--- src/rtl/fifo_pkg.sv ---
// Shared constants and helpers for the parametrised synchronous FIFO family.
// Latency: n/a (package only).
// Backpressure: n/a (package only).
package fifo_pkg;

    localparam int FIFO_DEF_WIDTH = 32;
    localparam int FIFO_DEF_DEPTH = 32;

    // Unsigned size type used for pointer and count width arithmetic.
    typedef int unsigned fifo_size_t;

    // Bits needed to hold an occupancy of 0..depth inclusive.
    function automatic fifo_size_t cnt_width(input fifo_size_t depth);
        return fifo_size_t'($clog2(depth + 1));
    endfunction

    // Pointer increment with explicit wrap at depth-1; works for any depth.
    function automatic fifo_size_t ptr_inc(input fifo_size_t ptr, input fifo_size_t depth);
        return (ptr == depth - 1) ? fifo_size_t'(0) : ptr + 1;
    endfunction

endpackage

--- src/rtl/sync_fifo_mem.sv ---
// DEPTH x WIDTH storage: one synchronous write port, one registered read port.
// Latency: read data appears the cycle after re is sampled; write lands at the edge.
// Backpressure: none; the caller gates we/re. byp forwards wdata into the read register.
module sync_fifo_mem #(
    parameter int WIDTH = 32,
    parameter int DEPTH = 32
) (
    input  logic                     clk,
    input  logic                     rst,
    input  logic                     we,
    input  logic [$clog2(DEPTH)-1:0] waddr,
    input  logic [WIDTH-1:0]         wdata,
    input  logic                     re,
    input  logic [$clog2(DEPTH)-1:0] raddr,
    input  logic                     byp,
    output logic [WIDTH-1:0]         rdata
);

    logic [WIDTH-1:0] mem [DEPTH];

    // Storage array: written only, never reset, so contents survive Rst.
    always_ff @(posedge clk) begin
        if (we) begin
            mem[waddr] <= wdata;
        end
    end

    // Read register: cleared on reset, loads only when re, holds otherwise.
    always_ff @(posedge clk) begin
        if (rst) begin
            rdata <= '0;
        end else if (re) begin
            rdata <= byp ? wdata : mem[raddr];
        end
    end

endmodule

--- src/rtl/sync_fifo_param.sv ---
// Parametrised synchronous FIFO with thresholds, occupancy count and error pulses.
// Latency: 1 cycle registered read; flags/Count reflect the post-edge state. FIFO_FWFT_EN selects first-word-fall-through.
// Backpressure: writes dropped when FULL (OVF), reads refused when EMPTY (UDF); EN=0 freezes all state.
module sync_fifo_param
    import fifo_pkg::*;
#(
    parameter int WIDTH     = FIFO_DEF_WIDTH,
    parameter int DEPTH     = FIFO_DEF_DEPTH,
    parameter int AF_THRESH = DEPTH - 4,
    parameter int AE_THRESH = 4
) (
    input  logic                           Clk,
    input  logic                           Rst,
    input  logic                           EN,
    input  logic                           WR,
    input  logic [WIDTH-1:0]               dataIn,
    input  logic                           RD,
    output logic [WIDTH-1:0]               dataOut,
    output logic                           EMPTY,
    output logic                           FULL,
    output logic                           ALMOST_EMPTY,
    output logic                           ALMOST_FULL,
    output logic [cnt_width(DEPTH)-1:0]    Count,
    output logic                           OVF,
    output logic                           UDF
);

    localparam int PW = $clog2(DEPTH);
    localparam int CW = int'(cnt_width(DEPTH));

    logic [PW-1:0] rptr;
    logic [PW-1:0] wptr;
    logic [PW-1:0] rptr_nxt;
    logic [PW-1:0] wptr_nxt;
    logic [CW-1:0] count_nxt;
    logic          act;
    logic          rd_ok;
    logic          wr_ok;
    logic          mem_re;
    logic          mem_byp;
    logic [PW-1:0] mem_raddr;

    // Accept decisions, next pointers and the up/down occupancy counter.
    always_comb begin
        act      = EN & ~Rst;
        rd_ok    = act & RD & ~EMPTY;
        // A read in the same cycle frees a slot, so a full FIFO still takes the write.
        wr_ok    = act & WR & (~FULL | rd_ok);
        rptr_nxt = rd_ok ? PW'(ptr_inc(fifo_size_t'(rptr), fifo_size_t'(DEPTH))) : rptr;
        wptr_nxt = wr_ok ? PW'(ptr_inc(fifo_size_t'(wptr), fifo_size_t'(DEPTH))) : wptr;
        count_nxt = Count;
        if (wr_ok && !rd_ok) begin
            count_nxt = Count + CW'(1);
        end else if (rd_ok && !wr_ok) begin
            count_nxt = Count - CW'(1);
        end
    end

    // Read-port control: standard pops on rd_ok; FWFT keeps the head word presented.
    always_comb begin
`ifdef FIFO_FWFT_EN
        // Refresh the output register with the next head whenever the FIFO changes and stays non-empty.
        mem_re    = (rd_ok | wr_ok) & (count_nxt != '0);
        mem_raddr = rptr_nxt;
        // The new head is the word being written this very edge; memory doesn't hold it yet.
        mem_byp   = wr_ok & (rptr_nxt == wptr);
`else
        mem_re    = rd_ok;
        mem_raddr = rptr;
        mem_byp   = 1'b0;
`endif
    end

    // Pointers, count, registered flags and one-cycle error pulses.
    always_ff @(posedge Clk) begin
        if (Rst) begin
            rptr         <= '0;
            wptr         <= '0;
            Count        <= '0;
            EMPTY        <= 1'b1;
            FULL         <= 1'b0;
            ALMOST_EMPTY <= 1'b1;
            ALMOST_FULL  <= (AF_THRESH == 0);
            OVF          <= 1'b0;
            UDF          <= 1'b0;
        end else if (EN) begin
            rptr         <= rptr_nxt;
            wptr         <= wptr_nxt;
            Count        <= count_nxt;
            EMPTY        <= (count_nxt == '0);
            FULL         <= (count_nxt == CW'(DEPTH));
            ALMOST_EMPTY <= (int'(count_nxt) <= AE_THRESH);
            ALMOST_FULL  <= (int'(count_nxt) >= AF_THRESH);
            OVF          <= WR & ~wr_ok;
            UDF          <= RD & ~rd_ok;
        end else begin
            OVF          <= 1'b0;
            UDF          <= 1'b0;
        end
    end

    sync_fifo_mem #(
        .WIDTH (WIDTH),
        .DEPTH (DEPTH)
    ) u_mem (
        .clk   (Clk),
        .rst   (Rst),
        .we    (wr_ok),
        .waddr (wptr),
        .wdata (dataIn),
        .re    (mem_re),
        .raddr (mem_raddr),
        .byp   (mem_byp),
        .rdata (dataOut)
    );

endmodule

--- config.mk ---
export PLATFORM = ihp-sg13g2
export DESIGN_NAME = sync_fifo_param
export DESIGN_NICKNAME = d
export VERILOG_FILES = /design/src/rtl/fifo_pkg.sv /design/src/rtl/sync_fifo_mem.sv /design/src/rtl/sync_fifo_param.sv
export SDC_FILE = /design/constraint.sdc
export NUM_CORES = 1
export LEC_CHECK = 0
export BUFFER_PORTS_ARGS = -buffer_cell sg13g2_buf_2
export CAP_MARGIN = 20
export CORE_ASPECT_RATIO = 1.2
export CORE_UTILIZATION = 68
export CTS_BUF_LIST = sg13g2_buf_4
export DETAILED_ROUTE_END_ITERATION = 7
export PLACE_DENSITY = 0.9
export SLEW_MARGIN = 20
export SYNTH_ARGS = -nofsm -noshare
export SYNTH_HDL_FRONTEND = slang
export SYNTH_SLANG_ARGS = --single-unit
--- constraint.sdc ---
create_clock -name Clk -period 3.65 [get_ports Clk]
set_input_delay 0 -clock Clk [delete_from_list [all_inputs] [get_ports Clk]]
set_output_delay 0 -clock Clk [all_outputs]
set_load 0.01 [all_outputs]
==> reports/summary.txt, run 1 <==
Status -> finished, violations left
Failing checks -> max-fanout violations
Root Buffer -> buf_4
WP buf/inv -> 6
GRT Util Overall -> 14.2%
Worst setup EP type -> flip-flop
Top post-synthesis cells by count -> mux2_1 (1083), dfrbpq_1 (1078), mux4_1 (209), buf_1 (187), o21ai_1 (142)
Sink Count -> 1078
Core Area -> 0.134 sq mm
Chip width -> 371 um
Slew Viols, Final -> 0
Cell area after synthesis -> 0.0920 sq mm
Remaining routing DRC violations -> 0
Maxcap violations -> 0
Area share of the largest cell type after synthesis -> 57.4%
# H-tree levels -> 5
TritonCTS buffer count -> 223
HPWL after detailed placement -> 132 mm
WL per Instance -> 35.9 um
Hold crit path type -> input pin to flip-flop
Routed wl Metal4 -> 8.40 mm
Clock-pin slew on the worst setup and hold paths -> 0.05 ns
Rel. slew slack -> 61.4%
Avg Vias per Cell -> 6.33
Critical path type -> input pin to flip-flop
Period utilization -> 86.2%
Metal2 wire length -> 95.1 mm
# Taps -> 0
Deepest clock path buffer count -> 4
Global-route wire length before repair -> 266 mm
Vias in the first global route -> 33191
Syn_area_per_cell -> 26.5 sq um
Share of cells above drive strength 1 -> 7.42%
Total power -> 22.5 mW
Ys flop type -> dfrbpq_1
Syn. warnings -> 1
Nature of the critical path startpoint -> input pin
Std cell rows -> 106
Final Critical Period -> 3.15 ns
Combinational power share -> 3.7%
Setup Buffers After CTS -> 0
Slowest stage delay, CP -> 0.69 ns
RSZ-0062 raised after global routing -> no
GPL Wtd Cong -> 0.480
Delay-heaviest family, CP -> buffers and inverters
Area Overhead vs Synth -> 13.4%
CP max stage cell -> nor2_1
Switching Share -> 15.3%
Setup violators final -> 0
Seq cells post-synth -> 1078
Fin. Hold Viols -> 0
Psw -> 3.43 mW
Worst-margin pin slew -> 0.968 ns
Clock Skews -> 0.0309 ns
Routed Antenna Nets -> 0
Final wirelength -> 183 mm
CTS tree -> done
Max-fanout violation count -> 1
Initial core utilization -> 68.5%
Cell with the most instances after synthesis -> mux2_1
Input/output buffers -> 80
Clock Latency Late Sink -> 0.63 ns
WP data arrival -> 3.64 ns
Synth cell types -> 36
Seq pwr share -> 72.3%
Initial antenna violation count -> 2
Gr ovfl total -> 0
Die area -> 0.162 sq mm
Req. time, crit path -> 4.15 ns
Pleak -> 2560 nW
CP Max Fanout -> 8
Die height -> 438 um
Largest net degree at the start of global routing -> 17
CP most frequent cell -> dlygate4sd3_1
Total number of vias -> 32206
Metal3 routed WL -> 78.5 mm
Internal power -> 19.0 mW
Cell Pwr Density -> 215 mW/mm^2
DR iter-0 viols -> 2290
Synth area leaders -> dfrbpq_1 (57%), mux2_1 (21%), mux4_1 (8.7%)
Clock Power Share -> 24.0%
Peak VDD IR -> 3.70 mV
Biggest area consumer among synthesized cells -> dfrbpq_1
Final nets -> 5023
# diodes -> 0
IO Pins -> 81
Register area share after synthesis -> 57.4%
Fmax -> 318 MHz
Cells after synthesis -> 3474
Cells along the critical path -> dlygate4sd3_1 > buf_2 > dlygate4sd3_1 > nand3b_1 > dlygate4sd3_1 > dlygate4sd3_1 > a21oi_2 > nor2b_2 > nand2_1 > nor2_1 > buf_1 > mux2_1
Pre-antenna DRT Iters -> 5
Setup TNS Final -> 0 ns
cell families (layout without fill, tap and decap cells):
family	count (synthesis)	after routing	synth area share, %
other	1	1078	0.00789
muxes	1292	1292	30.0
buffers and inverters	424	964	5.41
AOI/OAI and AO/OA	321	321	3.67
and+or+nand+nor	343	343	3.26
xor gates and xnor gates	15	15	0.237
DFF	1078	1078	57.4
registers in the layout, indices dropped and copies added, names as in the netlist:
name / count
FULL: 1
UDF: 1
Count: 6
ALMOST_EMPTY: 1
u_mem.mem: 1024
wptr: 5
OVF: 1
EMPTY: 1
ALMOST_FULL: 1
u_mem.rdata: 32
mem_raddr: 5
layout by cell type, fill, tap and decap left out:
cell type | netlist | layout
a21o_1 | 25 | 25
a21oi_1 | 63 | 63
a21oi_2 | 1 | 1
a221oi_1 | 57 | 57
a22oi_1 | 33 | 33
and2_1 | 16 | 16
and3_1 | 4 | 4
and4_1 | 4 | 4
buf_1 | 187 | 425
buf_2 | 80 | 111
buf_4 | 79 | 242
dfrbpq_1 | 1078 | 1078
dlygate4sd3_1 | 0 | 77
inv_1 | 16 | 90
inv_2 | 0 | 17
inv_4 | 0 | 2
mux2_1 | 1083 | 1083
mux4_1 | 209 | 209
nand2_1 | 74 | 74
nand2b_1 | 106 | 106
nand3_1 | 20 | 20
nand3b_1 | 2 | 2
nand4_1 | 6 | 6
nor2_1 | 47 | 47
nor2_2 | 3 | 3
nor2b_1 | 10 | 10
nor2b_2 | 1 | 1
nor3_1 | 15 | 15
nor4_1 | 6 | 6
nor4_2 | 1 | 1
o21ai_1 | 142 | 142
or2_1 | 24 | 24
or3_1 | 2 | 2
or4_1 | 2 | 2
tiehi | 1 | 1078
xnor2_1 | 13 | 13
xor2_1 | 2 | 2
layer usage:
| metal | vias up | part of all wire, % | track usage (%) |
|---|---|---|---|
| Metal3 | 1056 | 43 | 22.1 |
| Metal2 | 15355 | 52 | 35.1 |
| Metal4 | 31 | 4.6 | 0.727 |
| Metal5 | - | 0.32 | 0.177 |
| Metal1 | 15764 | - | - |
path summary, 6_finish.rpt:
path                   start                end  slack, ns  cells past startpoint
min reg2reg  u_mem.rdata[24]    u_mem.rdata[24]       0.30                      2
min               dataIn[10]  u_mem.mem[23][10]       0.11                      4
max                      Rst  u_mem.mem[10][26]       0.50                     12
max reg2reg            EMPTY     u_mem.rdata[5]       1.09                      6
power groups by stage:
stage	sequential, mW	clock (mW)	combinational (mW)
after floorplan	16.4	0	0.594
after global placement	16.4	0	0.731
after detailed placement	16.5	0	0.745
after CTS	16.2	5.28	0.800
after global routing	16.2	5.78	0.911
final	16.2	5.38	0.842
final cells by class:
cell class,count,area [sq um]
Multi-Input combinational cell,1971,34200
Timing Repair Buffer,618,5420
Clock inverter,93,548
Fill cell,4704,29900
Tie cell,1078,7820
Clock buffer,237,3440
Inverter,16,87.1
Sequential cell,1078,52800
worst reg2reg max path: stages (launching register included):
cell	delay (ns)
dfrbpq_1	0.23
nand3b_1	0.16
nor2_1	0.42
nand2_1	0.59
nor2_1	0.72
a221oi_1	0.22
o21ai_1	0.08
through the flow:
| stage | cell area [sq um] | setup slack [ns] | hold slack [ns] | std cells | utilization [%] |
|---|---|---|---|---|---|
| 4_1_cts | 104000 | 0.608 | 0.00393 | 5087 | 77.7 |
| 3_3_place_gp | 99100 | 1.21 | 0.193 | 4684 | 73.8 |
| 5_1_grt | 104000 | 0.460 | 0.0116 | 5091 | 77.7 |
| 3_5_place_dp | 99100 | 1.16 | 0.202 | 4684 | 73.8 |
| 6_report | 104000 | 0.503 | 0.112 | 5091 | 77.7 |
| 2_1_floorplan | 99800 | 2.25 | 0.105 | 4551 | - |
what timing repair did:
item,4_1_cts,5_1_grt
hold buffers,73,4
gates resized for setup,0,0
endpoints found under the hold margin,876,11
(Power assumes the default switching activity.)
==> inputs of run 2 (changes only) <==
CAP_MARGIN = 5   (was 20)
CORE_UTILIZATION = 45   (was 68)
PLACE_DENSITY = default   (was 0.9)
==> run 2 against run 1 <==
Compared with the run above:
- the flow still finishes with violations (max-fanout violations)
- first-iteration DRC count decreased by 33%
- worst setup slack improved by 0.18 ns
- die area increased by 46%
- clock power rose by 3%
- highest routed layer unchanged
- fmax rose by 5.9%
- sequential power hardly changed
- worst hold slack improved by 0.0034 ns
- critical path depth fell by 2
- clock-buffer cell count increased by 4
- clock skew shrank 0.0056 ns
==> reports/summary.txt, run 2 (synthesis gave the netlist of run 1 again) <==
Nature of the critical path startpoint -> input pin
Die height -> 530 um (+21%)
Clock Skews -> 0.0253 ns (-0.00564 ns)
Cell Pwr Density -> 215 mW/mm^2 (+0.12%)
Failing checks -> max-fanout violations
DP Worst Slack -> 1.11 ns (-0.0491 ns)
WL per Instance -> 37.3 um (+4.0%)
CP Max Fanout -> 8 (unchanged)
Slew Viols, Final -> 0 (unchanged)
Fin. Hold Viols -> 0 (unchanged)
Most common cell after layout, fill and taps aside -> mux2_1
CTS tree -> done
Final wirelength -> 192 mm (+5.1%)
WHS -> 0.115 ns (+0.00345 ns)
Vias in the first global route -> 32796 (-1.2%)
Input/output buffers -> 80 (unchanged)
Global-route wire length before repair -> 275 mm (+3.5%)
Routed Antenna Nets -> 0 (unchanged)
Pleak -> 6650 nW (+160%)
Fmax -> 337 MHz (+5.9%)
Final Critical Period -> 2.97 ns (-0.177 ns)
# diodes -> 0 (unchanged)
Worst setup EP type -> flip-flop
Peak VDD IR -> 3.44 mV (-7.0%)
Area Overhead vs Synth -> 14.2%
Setup Buffers After CTS -> 0 (unchanged)
Final core utilization -> 51.8% (-26 points)
Core Area -> 0.203 sq mm (+51%)
Std cell rows -> 130 (+23%)
Worst-margin pin slew -> 0.988 ns (+0.0206 ns)
Req. time, crit path -> 4.18 ns (+0.03 ns)
Largest register FFs -> 1024 (unchanged)
Hold Buf Count CTS -> 83 (+14%)
TritonCTS buffer count -> 232 (+4.0%)
Rel. slew slack -> 60.6% (-0.82 points)
Gr ovfl total -> 0 (unchanged)
Most frequent cells in the layout -> mux2_1 (1083), dfrbpq_1 (1078), tiehi (1078), buf_1 (426), buf_4 (248)
Worst setup margin -> 0.680 ns (+0.177 ns)
Critical path type -> input pin to flip-flop
Biggest register -> u_mem.mem
Avg Vias per Cell -> 5.98 (-5.5%)
HPWL after detailed placement -> 139 mm (+5.7%)
Period utilization -> 81.4% (-4.8 points)
Post-CTS sizing -> 0 (unchanged)
Total number of vias -> 30777 (-4.4%)
Final nets -> 5063 (+0.80%)
Pre-antenna DRT Iters -> 5 (unchanged)
Fill count -> 10722 (+130%)
Clock-pin slew on the worst setup and hold paths -> 0.05 ns (about the same)
Setup violators final -> 0 (unchanged)
Die area -> 0.237 sq mm (+46%)
Initial antenna violation count -> 3 (+1)
Remaining routing DRC violations -> 0 (unchanged)
Largest net degree at the start of global routing -> 17 (unchanged)
Total power -> 22.6 mW (+0.78%)
GRT Util Overall -> 10.3% (-3.9 points)
Hold crit path type -> input pin to flip-flop
Chip width -> 448 um (+21%)
Setup TNS Final -> 0 ns (unchanged)
Share of cells above drive strength 1 -> 7.79% (+0.37 points)
Maxcap violations -> 0 (unchanged)
GPL Wtd Cong -> 0.468 (-2.7%)
Status -> finished, violations left
WP data arrival -> 3.50 ns (-0.14 ns)
Clock Latency Late Sink -> 0.66 ns (+0.03 ns)
# Taps -> 0 (unchanged)
Max-fanout violation count -> 1 (unchanged)
Regs by FF count -> u_mem.mem (1024), u_mem.rdata (32), Count (6)
Deepest clock path buffer count -> 4 (unchanged)
Initial core utilization -> 45.4% (-23 points)
IO Pins -> 81 (unchanged)
Root Buffer -> buf_4
# H-tree levels -> 5 (unchanged)
DR iter-0 viols -> 1524 (-33%)
RSZ-0062 raised after global routing -> no
Sink Count -> 1078 (unchanged)
run 2: cell count changes in the layout (fill, tap and decap cells not counted), sizes merged:
cell / change
dlygate4sd3: +24
inv: +21
buf: +11
run 2: final timing paths:
check | from | endpoint | slack, ns | depth (start not counted)
setup / recovery | Rst | u_mem.mem[7][25] | 0.68 | 10
hold / removal | dataIn[8] | u_mem.mem[25][8] | 0.12 | 4
hold reg to reg | u_mem.rdata[24] | u_mem.rdata[24] | 0.31 | 2
setup reg to reg | EMPTY | Count[5] | 1.15 | 9
run 2: routing by layer:
metal   GRT usage (%)  routed length [um]  vias to the layer above
Metal4          0.107                3140                        4
Metal3           17.1               87800                      406
Metal2           24.7              101000                    14501
Metal1              -                   -                    15866
Metal5              0                  47                        -
run 2: critical path: stages:
cell           delay [ns]
dlygate4sd3_1        0.36
dlygate4sd3_1        0.38
buf_2                0.10
dlygate4sd3_1        0.45
nand3b_1             0.23
a21oi_2              0.25
and4_1               0.30
nand2_1              0.81
buf_1                0.42
mux2_1               0.19
run 2: area by class of cell:
type	count	area, sq um	share of cell area [%]
clock buffer	241	3500	3.33
clock inverter	114	697	0.663
inverter	16	87.1	0.0829
multi-input combinational	1971	34200	32.6
sequential	1078	52800	50.3
tie	1078	7820	7.45
timing repair buffer	649	5900	5.62
run 2: metrics by stage:
step	instances	cell area, sq um
final	5147	105000
after detailed placement	4691	99200
after floorplan	4551	99800
after global placement	4691	99200
after CTS	5129	105000
after global routing	5147	105000
run 2: where the power goes:
group / switching [mW] / internal (mW) / total, mW
sequential: 0.0719 / 16.2 / 16.2
combinational: 0.442 / 0.398 / 0.841
clock: 3.01 / 2.55 / 5.56
